**config.mk**
```make
export PLATFORM = ihp-sg13g2
export DESIGN_NAME = ym_serial_rx
export DESIGN_NICKNAME = d
export VERILOG_FILES = /design/src/rtl/ym_serial_rx_pkg.sv /design/src/rtl/ym_serial_rx_sync_edge.sv /design/src/rtl/ym_serial_rx.sv
export SDC_FILE = /design/constraint.sdc
export NUM_CORES = 1
export LEC_CHECK = 0
export ABC_AREA = 1
export ABC_CLOCK_PERIOD_IN_PS = 1420
export BUFFER_PORTS_ARGS = -buffer_cell sg13g2_buf_1
export CAP_MARGIN = 20
export CORE_ASPECT_RATIO = 0.75
export CORE_MARGIN = 20
export CORE_UTILIZATION = 40
export CTS_CLUSTER_SIZE = 5
export DETAILED_ROUTE_END_ITERATION = 10
export HOLD_SLACK_MARGIN = 0.12
export MAX_ROUTING_LAYER = Metal4
export PLACE_DENSITY = 0.71
export SYNTH_ARGS = -nofsm -noshare
export SYNTH_HDL_FRONTEND = slang
export SYNTH_SLANG_ARGS = --single-unit
```
**constraint.sdc**
```tcl
create_clock -name clk28 -period 1.42 [get_ports clk28]
set_input_delay 0.142 -clock clk28 [delete_from_list [all_inputs] [get_ports clk28]]
set_output_delay 0.142 -clock clk28 [all_outputs]
set_load 0.05 [all_outputs]
```
**src/rtl/ym_serial_rx_pkg.sv**
```systemverilog
// rtl/ym_serial_rx_pkg.sv - shared constants and types for the YMF262 serial receiver
`timescale 1ns/1ps
package ym_serial_rx_pkg;

   localparam int YM_WORD_BITS   = 16;
   localparam int YM_TIMEOUT     = 4096;
   localparam int YM_SYNC_STAGES = 2;

   // Bit positions inside ym_smp
   localparam int SMP_L = 0;
   localparam int SMP_R = 1;

   typedef struct packed {
      logic dclk_rise;
      logic data;
      logic l_end;
      logic r_end;
   } ym_evt_t;

endpackage

```
**src/rtl/ym_serial_rx_sync_edge.sv**
```systemverilog
// rtl/ym_serial_rx_sync_edge.sv - multi-flop synchroniser with optional registered edge detect
`timescale 1ns/1ps
module ym_serial_rx_sync_edge #(
   parameter int STAGES = 2,
   parameter bit DETECT = 1'b1
) (
   input  logic clk28,
   input  logic n_rst,
   input  logic din,
   output logic q,
   output logic rise,
   output logic fall
);

   logic [STAGES-1:0] sync_q;
   logic              prev_q;

   always_ff @(posedge clk28 or negedge n_rst) begin
      if (!n_rst) begin
         sync_q <= '0;
         prev_q <= 1'b0;
      end else begin
         sync_q <= {sync_q[STAGES-2:0], din};
         prev_q <= sync_q[STAGES-1];
      end
   end

   // q is taken from the edge flop so the level lines up with rise/fall
   assign q = prev_q;

   generate
      if (DETECT) begin : g_detect
         logic rise_q;
         logic fall_q;

         always_ff @(posedge clk28 or negedge n_rst) begin
            if (!n_rst) begin
               rise_q <= 1'b0;
               fall_q <= 1'b0;
            end else begin
               rise_q <= sync_q[STAGES-1] & ~prev_q;
               fall_q <= ~sync_q[STAGES-1] & prev_q;
            end
         end

         assign rise = rise_q;
         assign fall = fall_q;
      end else begin : g_no_detect
         assign rise = 1'b0;
         assign fall = 1'b0;
      end
   endgenerate

endmodule

```
**src/rtl/ym_serial_rx.sv**
```systemverilog
// rtl/ym_serial_rx.sv - YMF262 serial DAC stream deserialiser to signed left/right samples
`timescale 1ns/1ps
module ym_serial_rx
   import ym_serial_rx_pkg::*;
#(
   parameter int WORD_BITS   = YM_WORD_BITS,
   parameter int SYNC_STAGES = YM_SYNC_STAGES,
   parameter int TIMEOUT     = YM_TIMEOUT
) (
   input  logic                 clk28,
   input  logic                 n_rst,
   input  logic                 ym_dclk,
   input  logic                 ym_data,
   input  logic [1:0]           ym_smp,
   output logic [WORD_BITS-1:0] smp_l,
   output logic [WORD_BITS-1:0] smp_r,
   output logic                 smp_valid,
   output logic                 frame_err,
   output logic                 locked
);

   localparam int CW = $clog2(WORD_BITS + 2);
   localparam int TW = $clog2(TIMEOUT + 1);
   localparam logic [CW-1:0] CNT_FULL = CW'(WORD_BITS);
   localparam logic [CW-1:0] CNT_SAT  = CW'(WORD_BITS + 1);
   localparam logic [TW-1:0] TMAX     = TW'(TIMEOUT);

   logic       dclk_rise, l_end, r_end, data_s;
   logic [2:0] lvl_unused;
   logic [4:0] edge_unused;
   ym_evt_t    ev;

   ym_serial_rx_sync_edge #(.STAGES(SYNC_STAGES), .DETECT(1'b1)) u_dclk (
      .clk28(clk28), .n_rst(n_rst), .din(ym_dclk),
      .q(lvl_unused[0]), .rise(dclk_rise), .fall(edge_unused[0])
   );

   ym_serial_rx_sync_edge #(.STAGES(SYNC_STAGES), .DETECT(1'b1)) u_smp_l (
      .clk28(clk28), .n_rst(n_rst), .din(ym_smp[SMP_L]),
      .q(lvl_unused[1]), .rise(edge_unused[1]), .fall(l_end)
   );

   ym_serial_rx_sync_edge #(.STAGES(SYNC_STAGES), .DETECT(1'b1)) u_smp_r (
      .clk28(clk28), .n_rst(n_rst), .din(ym_smp[SMP_R]),
      .q(lvl_unused[2]), .rise(edge_unused[2]), .fall(r_end)
   );

   ym_serial_rx_sync_edge #(.STAGES(SYNC_STAGES), .DETECT(1'b0)) u_data (
      .clk28(clk28), .n_rst(n_rst), .din(ym_data),
      .q(data_s), .rise(edge_unused[3]), .fall(edge_unused[4])
   );

   assign ev = '{dclk_rise: dclk_rise, data: data_s, l_end: l_end, r_end: r_end};

   logic [WORD_BITS-1:0] shift_q, shift_n, hold_q, hold_n, smp_l_n, smp_r_n;
   logic [CW-1:0]        bit_cnt_q, bit_cnt_n;
   logic [TW-1:0]        timer_q, timer_n;
   logic                 pend_q, pend_n, valid_n, err_n, locked_n, cnt_ok;

   always_comb begin
      shift_n   = shift_q;
      hold_n    = hold_q;
      bit_cnt_n = bit_cnt_q;
      timer_n   = timer_q;
      pend_n    = pend_q;
      smp_l_n   = smp_l;
      smp_r_n   = smp_r;
      locked_n  = locked;
      valid_n   = 1'b0;
      err_n     = 1'b0;
      cnt_ok    = (bit_cnt_q == CNT_FULL);

      if (ev.dclk_rise) begin
         shift_n = {shift_q[WORD_BITS-2:0], ev.data};
         timer_n = '0;
         if (bit_cnt_q != CNT_SAT) bit_cnt_n = bit_cnt_q + 1'b1;
      end else if (timer_q != TMAX) begin
         timer_n = timer_q + 1'b1;
      end

      // Word ends latch the pre-shift register; a coincident new bit starts the next word
      if (ev.l_end) begin
         if (cnt_ok) begin
            hold_n = shift_q;
            pend_n = 1'b1;
         end else begin
            err_n  = 1'b1;
            pend_n = 1'b0;
         end
      end

      if (ev.r_end) begin
         if (cnt_ok && pend_n) begin
            smp_l_n  = hold_n;
            smp_r_n  = shift_q;
            valid_n  = 1'b1;
            locked_n = 1'b1;
         end else if (!cnt_ok) begin
            err_n = 1'b1;
         end
         pend_n = 1'b0;
      end

      if (ev.l_end || ev.r_end) bit_cnt_n = {{(CW-1){1'b0}}, ev.dclk_rise};

      if (timer_n == TMAX) begin
         locked_n  = 1'b0;
         smp_l_n   = '0;
         smp_r_n   = '0;
         pend_n    = 1'b0;
         bit_cnt_n = '0;
         valid_n   = 1'b0;
      end
   end

   always_ff @(posedge clk28 or negedge n_rst) begin
      if (!n_rst) begin
         shift_q   <= '0;
         hold_q    <= '0;
         bit_cnt_q <= '0;
         timer_q   <= '0;
         pend_q    <= 1'b0;
         smp_l     <= '0;
         smp_r     <= '0;
         smp_valid <= 1'b0;
         frame_err <= 1'b0;
         locked    <= 1'b0;
      end else begin
         shift_q   <= shift_n;
         hold_q    <= hold_n;
         bit_cnt_q <= bit_cnt_n;
         timer_q   <= timer_n;
         pend_q    <= pend_n;
         smp_l     <= smp_l_n;
         smp_r     <= smp_r_n;
         smp_valid <= valid_n;
         frame_err <= err_n;
         locked    <= locked_n;
      end
   end

endmodule
```
==> impl_results.md, run 1 <==
* Status: finished with violations
* Failing checks: max-fanout violations, negative setup slack
* Min-Delay Path Class: reg2reg
* Max Freq at 0.570 GHz
* Die Area at ~31,000 um^2
* Critical Path Source Type: flip-flop
* Synthesis-to-layout area growth at 27.2%
* Slew HR at 89.4%
* Post-synth cell types at 22
* Vias per cell at 5.77
* Worst EP arrival at 1.93 ns
* Synthesis Warnings at 1
* # DRC at 0
* Final GP Congestion at 0.614
* Most common cell after layout, fill and taps aside: buf_1
* Max Slew Vio Count at 0
* Post-synthesis sequential area ratio at between 60% and 70%
* Vias in the first global route at around 3,300
* Routed Antenna Nets at 0
* Number of max-cap violations at 0
* Die W at between 150 and 200 um
* Standard-cell row count at 30
* Antenna cells at 0
* Final Hold Fails at 0
* Tmin final at between 1.5 and 2 ns
* Share of cells above drive strength 1 at 11.7%
* Post-DP Area at just over 8000 um^2
* CP Class: reg2reg
* PnR worst setup slack at -0.333 ns
* Most frequent cells in the layout: 116 x buf_1, 98 x dfrbpq_1, 68 x inv_1, 50 x o21ai_1, 43 x nand3_1
* Max-fanout violation count at 1
* Post-Place Setup Slack at -0.270 ns
* Grt ovf at 0
* Gr usage total at under 10%
* First-pass GRT wire length at 20.7 mm
* CTS Root Cell: buf_8
* Post-Syn Instances at around 400
* Total number of vias at about 3,200
* Leakage at roughly 0.59 uW
* Cts bufs inserted at 17
* CTS clk-pin slew, worst paths at 0.03 ns
* Slowest CP cell: dfrbpq_2
* CP Buf/Inv Count at 3
* Main synth FF type: dfrbpq_1
* Tapcells at 0
* Die Ht at 158 um
* CP max stage delay at around 0.19 ns
* Syn avg cell area at 18.6 um^2
* Data required time at the worst endpoint at approximately 1.6 ns
* Worst-Skew Late Latency at ~0.30 ns
* I/O pin count at approximately 40
* Worst vdd ir at between 8 and 9 mV
* Starting Density at about two fifths
* RSZ-0062 raised after global routing: yes
* Initial antenna violation count at 0
* Pin count of the biggest net entering global routing at 17
* Critical path's top delay family: simple AND/OR/NAND/NOR gates
* Crit path capture type: flip-flop
* Mapped Nets at a little over 400
* DRT Pass-1 Iters at 4
* Clk buf depth at 2
* DRT iter0 DRCs at 148
* Yosys reg bits at ~100
* Setup TNS at -11.97 ns
* # fillers at around 950
* Sink Count at around 100
* Placed wire-length estimate at about 9.6 mm
* TritonCTS clock tree: done
* Top cell by count, worst path: nor2_2
* Final #Nets at around 540
* Final Setup Violations at 40
* Period utilization at 123%
* Crit Path Max Fanout at 7
* Slew @ Worst Pin at roughly 0.26 ns
* Crit-path cells: nand2_2 -> nor3_2 -> nand4_1 -> buf_2 -> nor3_2 -> nand3_1 -> nor2_2 -> nor2_2 -> nor2_2 -> nand2_2 -> buf_8 -> buf_16 -> nand3_1 -> o21ai_1
* Power Density at 738 nW/um^2
* Post-Route WL at ~13 mm
* WL/cell at between 20 and 25 um
* Finished Cell Area at ~9400 um^2
* Std-Cell Core Area at ~18,000 um^2
* Htree depth at 4
* Mapped Area at between 7000 and 8000 um^2
* Clock Skew at approximately 0.0054 ns
* IO Port Bufs at 40
## routing by layer
metal | share of wire, % | GRT usage (%) | routed length [um] | vias to the layer above
Metal5 | 0 | - | 0 | -
Metal4 | 2.4 | 0.0593 | 307 | 0
Metal3 | 44 | 9.42 | 5700 | 60
Metal2 | 53 | 14.7 | 6900 | 1427
Metal1 | - | - | - | 1674
## cell type report
class                      instances  area (um^2)  area share (%)
sequential                       101         4950            52.8
clock inverter                    11         59.9           0.638
inverter                          60          336            3.58
multi-input combinational        220         2000            21.3
clock buffer                      21          778            8.29
timing repair buffer             135         1250            13.4
## synthesized netlist by cell type, drive strengths merged, types with 2 or more instances
| cell | count | area share, % |
|---|---|---|
| nor2b | 6 | 0.74 |
| nor2 | 32 | 3.2 |
| inv | 60 | 4.4 |
| nor3 | 10 | 1.5 |
| nor4 | 2 | 0.30 |
| nand3b | 2 | 0.34 |
| nand3 | 43 | 5.3 |
| buf | 16 | 2.1 |
| nand2 | 41 | 4.3 |
| a21oi | 22 | 2.7 |
| nand4 | 5 | 0.74 |
| o21ai | 50 | 6.1 |
| dfrbpq | 101 | 67 |
| nand2b | 4 | 0.49 |
## power breakdown
| group | switching [uW] | total [uW] | internal, uW |
|---|---|---|---|
| logic | 180 | 273 | 92.8 |
| clock network | 839 | 2580 | 1740 |
| registers | 50.7 | 4070 | 4020 |
| total | 1070 | 6920 | 5850 |
## registers in the layout (all words and copies together), names as in the netlist, 5 cells and up
register	count
shift_q	16
timer_q	13
bit_cnt_q	5
smp_l	16
smp_r	16
hold_q	16
## stage by stage
stage | std cells | total power [uW] | utilization (%) | hold slack, ns
floorplan | 397 | 4220 | - | 0.174
global placement | 506 | 4330 | 46.4 | 0.185
global route | 548 | 7110 | 52.9 | 0.199
detailed placement | 506 | 4360 | 46.4 | 0.185
CTS | 546 | 6950 | 52.4 | 0.193
finish | 548 | 6920 | 52.9 | 0.193
## what timing repair did
item	CTS	global route
pin swaps	3	0
resized for setup	18	9
hold buffers	4	0
setup buffers	4	2
hold endpoints to repair	4	0
endpoints found under the setup margin	40	44
## worst register-to-register path, stage delays in order, from the launching register on
cell and delay (ns):
dfrbpq_2 0.19, nand2_2 0.06, nor3_2 0.14, nand4_1 0.12
buf_2 0.12, nor3_2 0.10, nand3_1 0.18, nor2_2 0.12
nor2_2 0.06, nor2_2 0.07, nand2_2 0.13, buf_8 0.13
buf_16 0.08, nand3_1 0.04, o21ai_1 0.06
## path summary, 6_finish.rpt
check	end	cells past startpoint	slack, ns	from
worst min register to register	u_smp_l.sync_q[1]	0	0.19	u_smp_l.sync_q[0]
worst max register to register	smp_r[8]	14	-0.33	timer_q[0]
worst max-delay path	smp_r[8]	14	-0.33	timer_q[0]
worst min-delay path	u_smp_l.sync_q[1]	0	0.19	u_smp_l.sync_q[0]
max in group asynchronous	hold_q[6]	3	0.86	n_rst
min in group asynchronous	timer_q[11]	2	0.25	n_rst
## cell families after synthesis
group,after synthesis,share of synthesized area (%)
buf+inv,76,6.57
xor+xnor,2,0.394
simple gates,146,17.1
flops,101,67.1
compound gates,72,8.85
(Power assumes the default switching activity.)
==> inputs of run 2 (changes only) <==
SKIP_LAST_GASP = 1   (was default)
SLEW_MARGIN = 5   (was default)
==> impl_results.md, run 2 (synthesized netlist as in run 1, its figures left out) <==
* Crit Path Max Fanout at 7 (unchanged)
* Max Freq at 0.571 GHz (was 0.570 GHz)
* Share of cells above drive strength 1 at 11.7% (unchanged)
* Vias in the first global route at 3,320 (unchanged)
* Fin util at 52.9% (unchanged)
* Final Hold Fails at 0 (unchanged)
* Metal4 WL at 265 um (was 307 um)
* First-pass GRT wire length at 20.7 mm (unchanged)
* Min-delay src: u_smp_l.sync_q[0] (unchanged)
* IO Port Bufs at 40 (unchanged)
* Metal2 Routed Length at 6.97 mm (was 6.90 mm)
* Starting Density at 41.6% (unchanged)
* Slew HR at 89.4% (about the same)
* Final Setup Violations at 40 (unchanged)
* Total number of vias at 3,155 (was 3,161)
* Synthesis-to-layout area growth at 27.2% (unchanged)
* I/O pin count at 41 (unchanged)
* Die W at 197 um (unchanged)
* Top cell by count, worst path: nor2_2 (unchanged)
* Grt ovf at 0 (unchanged)
* PnR worst setup slack at -0.332 ns (was -0.333 ns)
* Data required time at the worst endpoint at 1.59 ns (about the same)
* Min-Delay Path Class: reg2reg (unchanged)
* Post-Route WL at 12.9 mm (about the same)
* Slowest CP cell: dfrbpq_2 (unchanged)
* Critical Path Source Type: flip-flop (unchanged)
* Tmin final at 1.75 ns (about the same)
* # fillers at 948 (unchanged)
* CTS clk-pin slew, worst paths at 0.03 ns (about the same)
* Antenna cells at 0 (unchanged)
* RSZ-0062 raised after global routing: yes (unchanged)
* Std-Cell Core Area at 17,700 um^2 (unchanged)
* Gr usage total at 8.21% (unchanged)
* DRT Pass-1 Iters at 4 (unchanged)
* Crit-path cells: nand2_2 -> nor3_2 -> nand4_1 -> buf_2 -> nor3_2 -> nand3_1 -> nor2_2 -> nor2_2 -> nor2_2 -> nand2_2 -> buf_8 -> buf_16 -> nand3_1 -> o21ai_1 (unchanged)
* CP startpoint: timer_q[0] (unchanged)
* Leakage at 0.587 uW (unchanged)
* DP Cell Count at 506 (unchanged)
* Initial antenna violation count at 0 (unchanged)
* Number of max-cap violations at 0 (unchanged)
* Worst vdd ir at 8.23 mV (about the same)
* Sink Count at 101 (unchanged)
* Crit path capture type: flip-flop (unchanged)
* Reg2reg start: timer_q[0] (unchanged)
* Max-fanout violation count at 1 (unchanged)
* Worst hold path endpoint: u_smp_l.sync_q[1] (unchanged)
* CTS Root Cell: buf_8 (unchanged)
* TritonCTS clock tree: done (unchanged)
* Most frequent cells in the layout: 116 x buf_1, 98 x dfrbpq_1, 68 x inv_1, 50 x o21ai_1, 43 x nand3_1 (unchanged)
* Failing checks: max-fanout violations, negative setup slack (unchanged)
* Pin count of the biggest net entering global routing at 17 (unchanged)
* Placed wire-length estimate at 9.60 mm (unchanged)
* DRT iter0 DRCs at 161 (was 148)
* Final GP Congestion at 0.614 (unchanged)
* Clock Skew at 0.00536 ns (about the same)
* # DRC at 0 (unchanged)
* Worst R2R Setup Slack at -0.33 ns (about the same)
* Clk buf depth at 2 (unchanged)
* Most common cell after layout, fill and taps aside: buf_1 (unchanged)
* Tapcells at 0 (unchanged)
* Status: finished with violations (unchanged)
* CP Class: reg2reg (unchanged)
* R2r endpoint: smp_r[8] (unchanged)
* CP max stage delay at 0.19 ns (about the same)
* Highest metal used: Metal4 (unchanged)
* Die Ht at 158 um (unchanged)
* Vias per cell at 5.76 (was 5.77)
* Power Density at 737 nW/um^2 (was 738 nW/um^2)
* Cts bufs inserted at 17 (unchanged)
* Period utilization at 123% (about the same)
* Worst-Skew Late Latency at 0.30 ns (about the same)
* WL/cell at 23.6 um (was 23.5 um)
* Max Slew Vio Count at 0 (unchanged)
* Htree depth at 4 (unchanged)
* Metal3 Wirelength at 5.70 mm (about the same)
* Cells on worst reg2reg path at 14 (unchanged)
* Post-Layout Cell Count at 548 (unchanged)
* Routed Antenna Nets at 0 (unchanged)
* Slew @ Worst Pin at 0.265 ns (about the same)
* Final #Nets at 541 (unchanged)
* Standard-cell row count at 30 (unchanged)
* Worst EP arrival at 1.93 ns (about the same)
* Die Area at 31,000 um^2 (unchanged)
* WHS Path Cells at 0 (unchanged)
## run 2: cell counts in the layout (fill, tap and decap cells not counted)
No cell type changed its count.
## run 2: cell type report
type	count	area (um^2)	area share, %
clock inverter	11	59.9	0.638
clock buffer	21	778	8.29
timing repair buffer	135	1250	13.4
multi-input combinational	220	2000	21.3
sequential	101	4950	52.8
inverter	60	336	3.58
## run 2: layer usage
layer / global-route usage, % / vias to the layer above
Metal3: 9.42 / 51
Metal2: 14.7 / 1432
Metal4: 0.0593 / 0
Metal5: - / -
Metal1: - / 1672
## run 2: worst max-delay path, delay by kind of cell, from the launching register on
kind	cells	cell delay, ns
simple gates	10	1.02
buf+inv	3	0.33
flops	1	0.19
compound gates	1	0.06
## run 2: how the worst max path moves through the flow
stage | to | cells past startpoint
final | smp_r[8] | 14
after global routing | smp_r[13] | 14
after CTS | smp_l[0] | 14
after detailed placement | smp_l[0] | 14
after global placement | smp_r[9] | 15
after floorplan | smp_l[10] | 14
## run 2: power breakdown
part	switching (uW)	total (uW)	internal [uW]
Clock	838	2580	1740
Combinational	180	273	92.8
Sequential	50.7	4070	4020
## run 2: repair_timing
action                                 4_1_cts  5_1_grt
pin swaps                                    3        0
gates resized for setup                     18        9
setup endpoints to repair                   40       44
hold buffers                                 4        0
endpoints found under the hold margin        4        0
setup buffers                                4        2
## run 2: stage by stage
| step | setup TNS [ns] | cell area (um^2) | worst slack (ns) | hold WS [ns] | power (uW) |
|---|---|---|---|---|---|
| floorplan | -2.81 | 7400 | -0.119 | 0.174 | 4220 |
| global placement | -4.47 | 8240 | -0.134 | 0.185 | 4330 |
| detailed placement | -9.41 | 8240 | -0.270 | 0.185 | 4360 |
| CTS | -9.35 | 9290 | -0.269 | 0.193 | 6950 |
| global route | -15.24 | 9380 | -0.420 | 0.199 | 7110 |
| finish | -11.90 | 9380 | -0.332 | 0.193 | 6920 |
==> inputs of run 3 (changes only) <==
BUFFER_PORTS_ARGS = -buffer_cell sg13g2_buf_2   (was -buffer_cell sg13g2_buf_1)
==> impl_results.md, run 3 (synthesized netlist as in run 1, its figures left out) <==
* # DRC at 0 (unchanged)
* Crit path capture type: flip-flop (unchanged)
* Metal3 Wirelength at 5.67 mm (was 5.70 mm)
* Min-Delay Path Class: reg2reg (unchanged)
* Most common cell after layout, fill and taps aside: dfrbpq_1 (was buf_1)
* TritonCTS clock tree: done (unchanged)
* # fillers at 963 (was 948)
* Data required time at the worst endpoint at 1.58 ns (was 1.59 ns)
* Initial antenna violation count at 0 (unchanged)
* CTS clk-pin slew, worst paths at 0.03 ns (about the same)
* Post-Route WL at 12.8 mm (was 12.9 mm)
* Vias per cell at 5.86 (was 5.76)
* Worst-Skew Late Latency at 0.30 ns (about the same)
* Worst vdd ir at 37.7 mV (was 8.23 mV)
* Gr usage total at 8.23% (was 8.21%)
* Metal2 Routed Length at 6.84 mm (was 6.97 mm)
* Max Slew Vio Count at 0 (unchanged)
* Die W at 197 um (unchanged)
* CTS Root Cell: buf_8 (unchanged)
* Sink Count at 101 (unchanged)
* Clock Skew at 0.00568 ns (was 0.00536 ns)
* Register Area at 4950 um^2 (unchanged)
* Clk buf depth at 2 (unchanged)
* RSZ-0062 raised after global routing: yes (unchanged)
* DRT iter0 DRCs at 137 (was 161)
* Failing checks: max-fanout violations, negative setup slack (unchanged)
* CP Class: reg2reg (unchanged)
* Slew HR at 90.7% (was 89.4%)
* Metal4 WL at 330 um (was 265 um)
* Most frequent cells in the layout: 98 x dfrbpq_1, 76 x buf_1, 68 x inv_1, 50 x o21ai_1, 48 x buf_2 (was 116 x buf_1, 98 x dfrbpq_1, 68 x inv_1, 50 x o21ai_1, 43 x nand3_1)
* Max Freq at 0.589 GHz (was 0.571 GHz)
* Combined area of the multi-input logic cells at 2010 um^2 (was 2000 um^2)
* IO Port Bufs at 40 (unchanged)
* Share of cells above drive strength 1 at 19.3% (was 11.7%)
* Tmin final at 1.70 ns (was 1.75 ns)
* Crit Path Max Fanout at 7 (unchanged)
* Status: finished with violations (unchanged)
* DRT Pass-1 Iters at 4 (unchanged)
* Starting Density at 41.6% (unchanged)
* Tapcells at 0 (unchanged)
* Pin count of the biggest net entering global routing at 17 (unchanged)
* Vias in the first global route at 3,437 (was 3,320)
* Htree depth at 4 (unchanged)
* Slew @ Worst Pin at 0.233 ns (was 0.265 ns)
* PnR worst setup slack at -0.276 ns (was -0.332 ns)
* Hold slack at 0.193 ns (about the same)
* First-pass GRT wire length at 21.1 mm (was 20.7 mm)
* Critical Path Source Type: flip-flop (unchanged)
* Std-Cell Core Area at 17,700 um^2 (unchanged)
* Period utilization at 119% (was 123%)
* Die Area at 31,000 um^2 (unchanged)
* Placed wire-length estimate at 9.49 mm (was 9.60 mm)
* Antenna cells at 0 (unchanged)
* Grt ovf at 0 (unchanged)
* I/O pin count at 41 (unchanged)
* Final #Nets at 542 (was 541)
* Leakage at 0.587 uW (about the same)
* Worst EP arrival at 1.86 ns (was 1.93 ns)
* Design Power at 6920 uW (about the same)
* Routed Antenna Nets at 0 (unchanged)
* Cts bufs inserted at 17 (unchanged)
* Standard-cell row count at 30 (unchanged)
* Synthesis-to-layout area growth at 27.4% (was 27.2%)
* Total number of vias at 3,216 (was 3,155)
* Power Density at 736 nW/um^2 (was 737 nW/um^2)
* WL/cell at 23.4 um (was 23.6 um)
* Max-fanout violation count at 1 (unchanged)
* Final Setup Violations at 40 (unchanged)
* Die Ht at 158 um (unchanged)
* Setup TNS at -9.48 ns (was -11.90 ns)
* Number of max-cap violations at 0 (unchanged)
* Final GP Congestion at 0.609 (was 0.614)
* Final Hold Fails at 0 (unchanged)
==> run 3: worst paths after layout <==
path,end,cells after the start,slack (ns),startpoint
max,smp_r[13],15,-0.28,timer_q[0]
min reg2reg,u_smp_l.sync_q[1],0,0.19,u_smp_l.sync_q[0]
max reg2reg,smp_r[13],15,-0.28,timer_q[0]
min,u_smp_l.sync_q[1],0,0.19,u_smp_l.sync_q[0]
max in group asynchronous,u_data.sync_q[0],4,0.47,n_rst
min in group asynchronous,smp_l[9],2,0.45,n_rst
==> run 3: worst max-delay path, cell delays in order, from the launching register on <==
cell	delay, ns
dfrbpq_2	0.19
nand2_2	0.06
nor3_2	0.10
buf_1	0.09
nand3_1	0.12
nor3_2	0.11
nand3_1	0.12
nand2b_1	0.06
nand3_1	0.14
nand2_2	0.07
nor2_2	0.04
nand2_2	0.05
buf_4	0.10
nand2_2	0.09
buf_8	0.11
o21ai_1	0.09
==> run 3: per-layer routing <==
layer | global-route usage [%] | up-vias | part of all wire, %
Metal1 | - | 1673 | -
Metal4 | 0 | 0 | 2.6
Metal2 | 14.7 | 1481 | 53
Metal3 | 9.53 | 62 | 44
Metal5 | - | - | 0
==> run 3: stage by stage <==
step                area [um^2]  instances  utilization [%]  worst slack, ns
finish                     9400        549             53.0           -0.276
global route               9400        549             53.0           -0.458
floorplan                  7400        397                -           -0.119
CTS                        9350        546             52.7           -0.205
detailed placement         8260        500             46.6           -0.234
global placement           8260        500             46.6           -0.153
==> run 3: where the power goes <==
| part | internal (uW) | switching, uW |
|---|---|---|
| clock network | 1740 | 831 |
| logic | 96.5 | 182 |
| registers | 4020 | 49.2 |
| total | 5850 | 1060 |
==> run 3: layout make-up <==
type,count,share of cell area [%]
inverter,60,3.65
multi-input combinational,220,21.4
sequential,101,52.7
clock buffer,21,8.28
clock inverter,11,0.637
timing repair buffer,136,13.3
==> run 3: timing repair <==
action,in CTS,in global routing
resized for setup,20,10
hold buffers,5,0
pin swaps,4,1
endpoints found under the setup margin,40,46
setup buffers,9,5
hold endpoints to repair,7,0
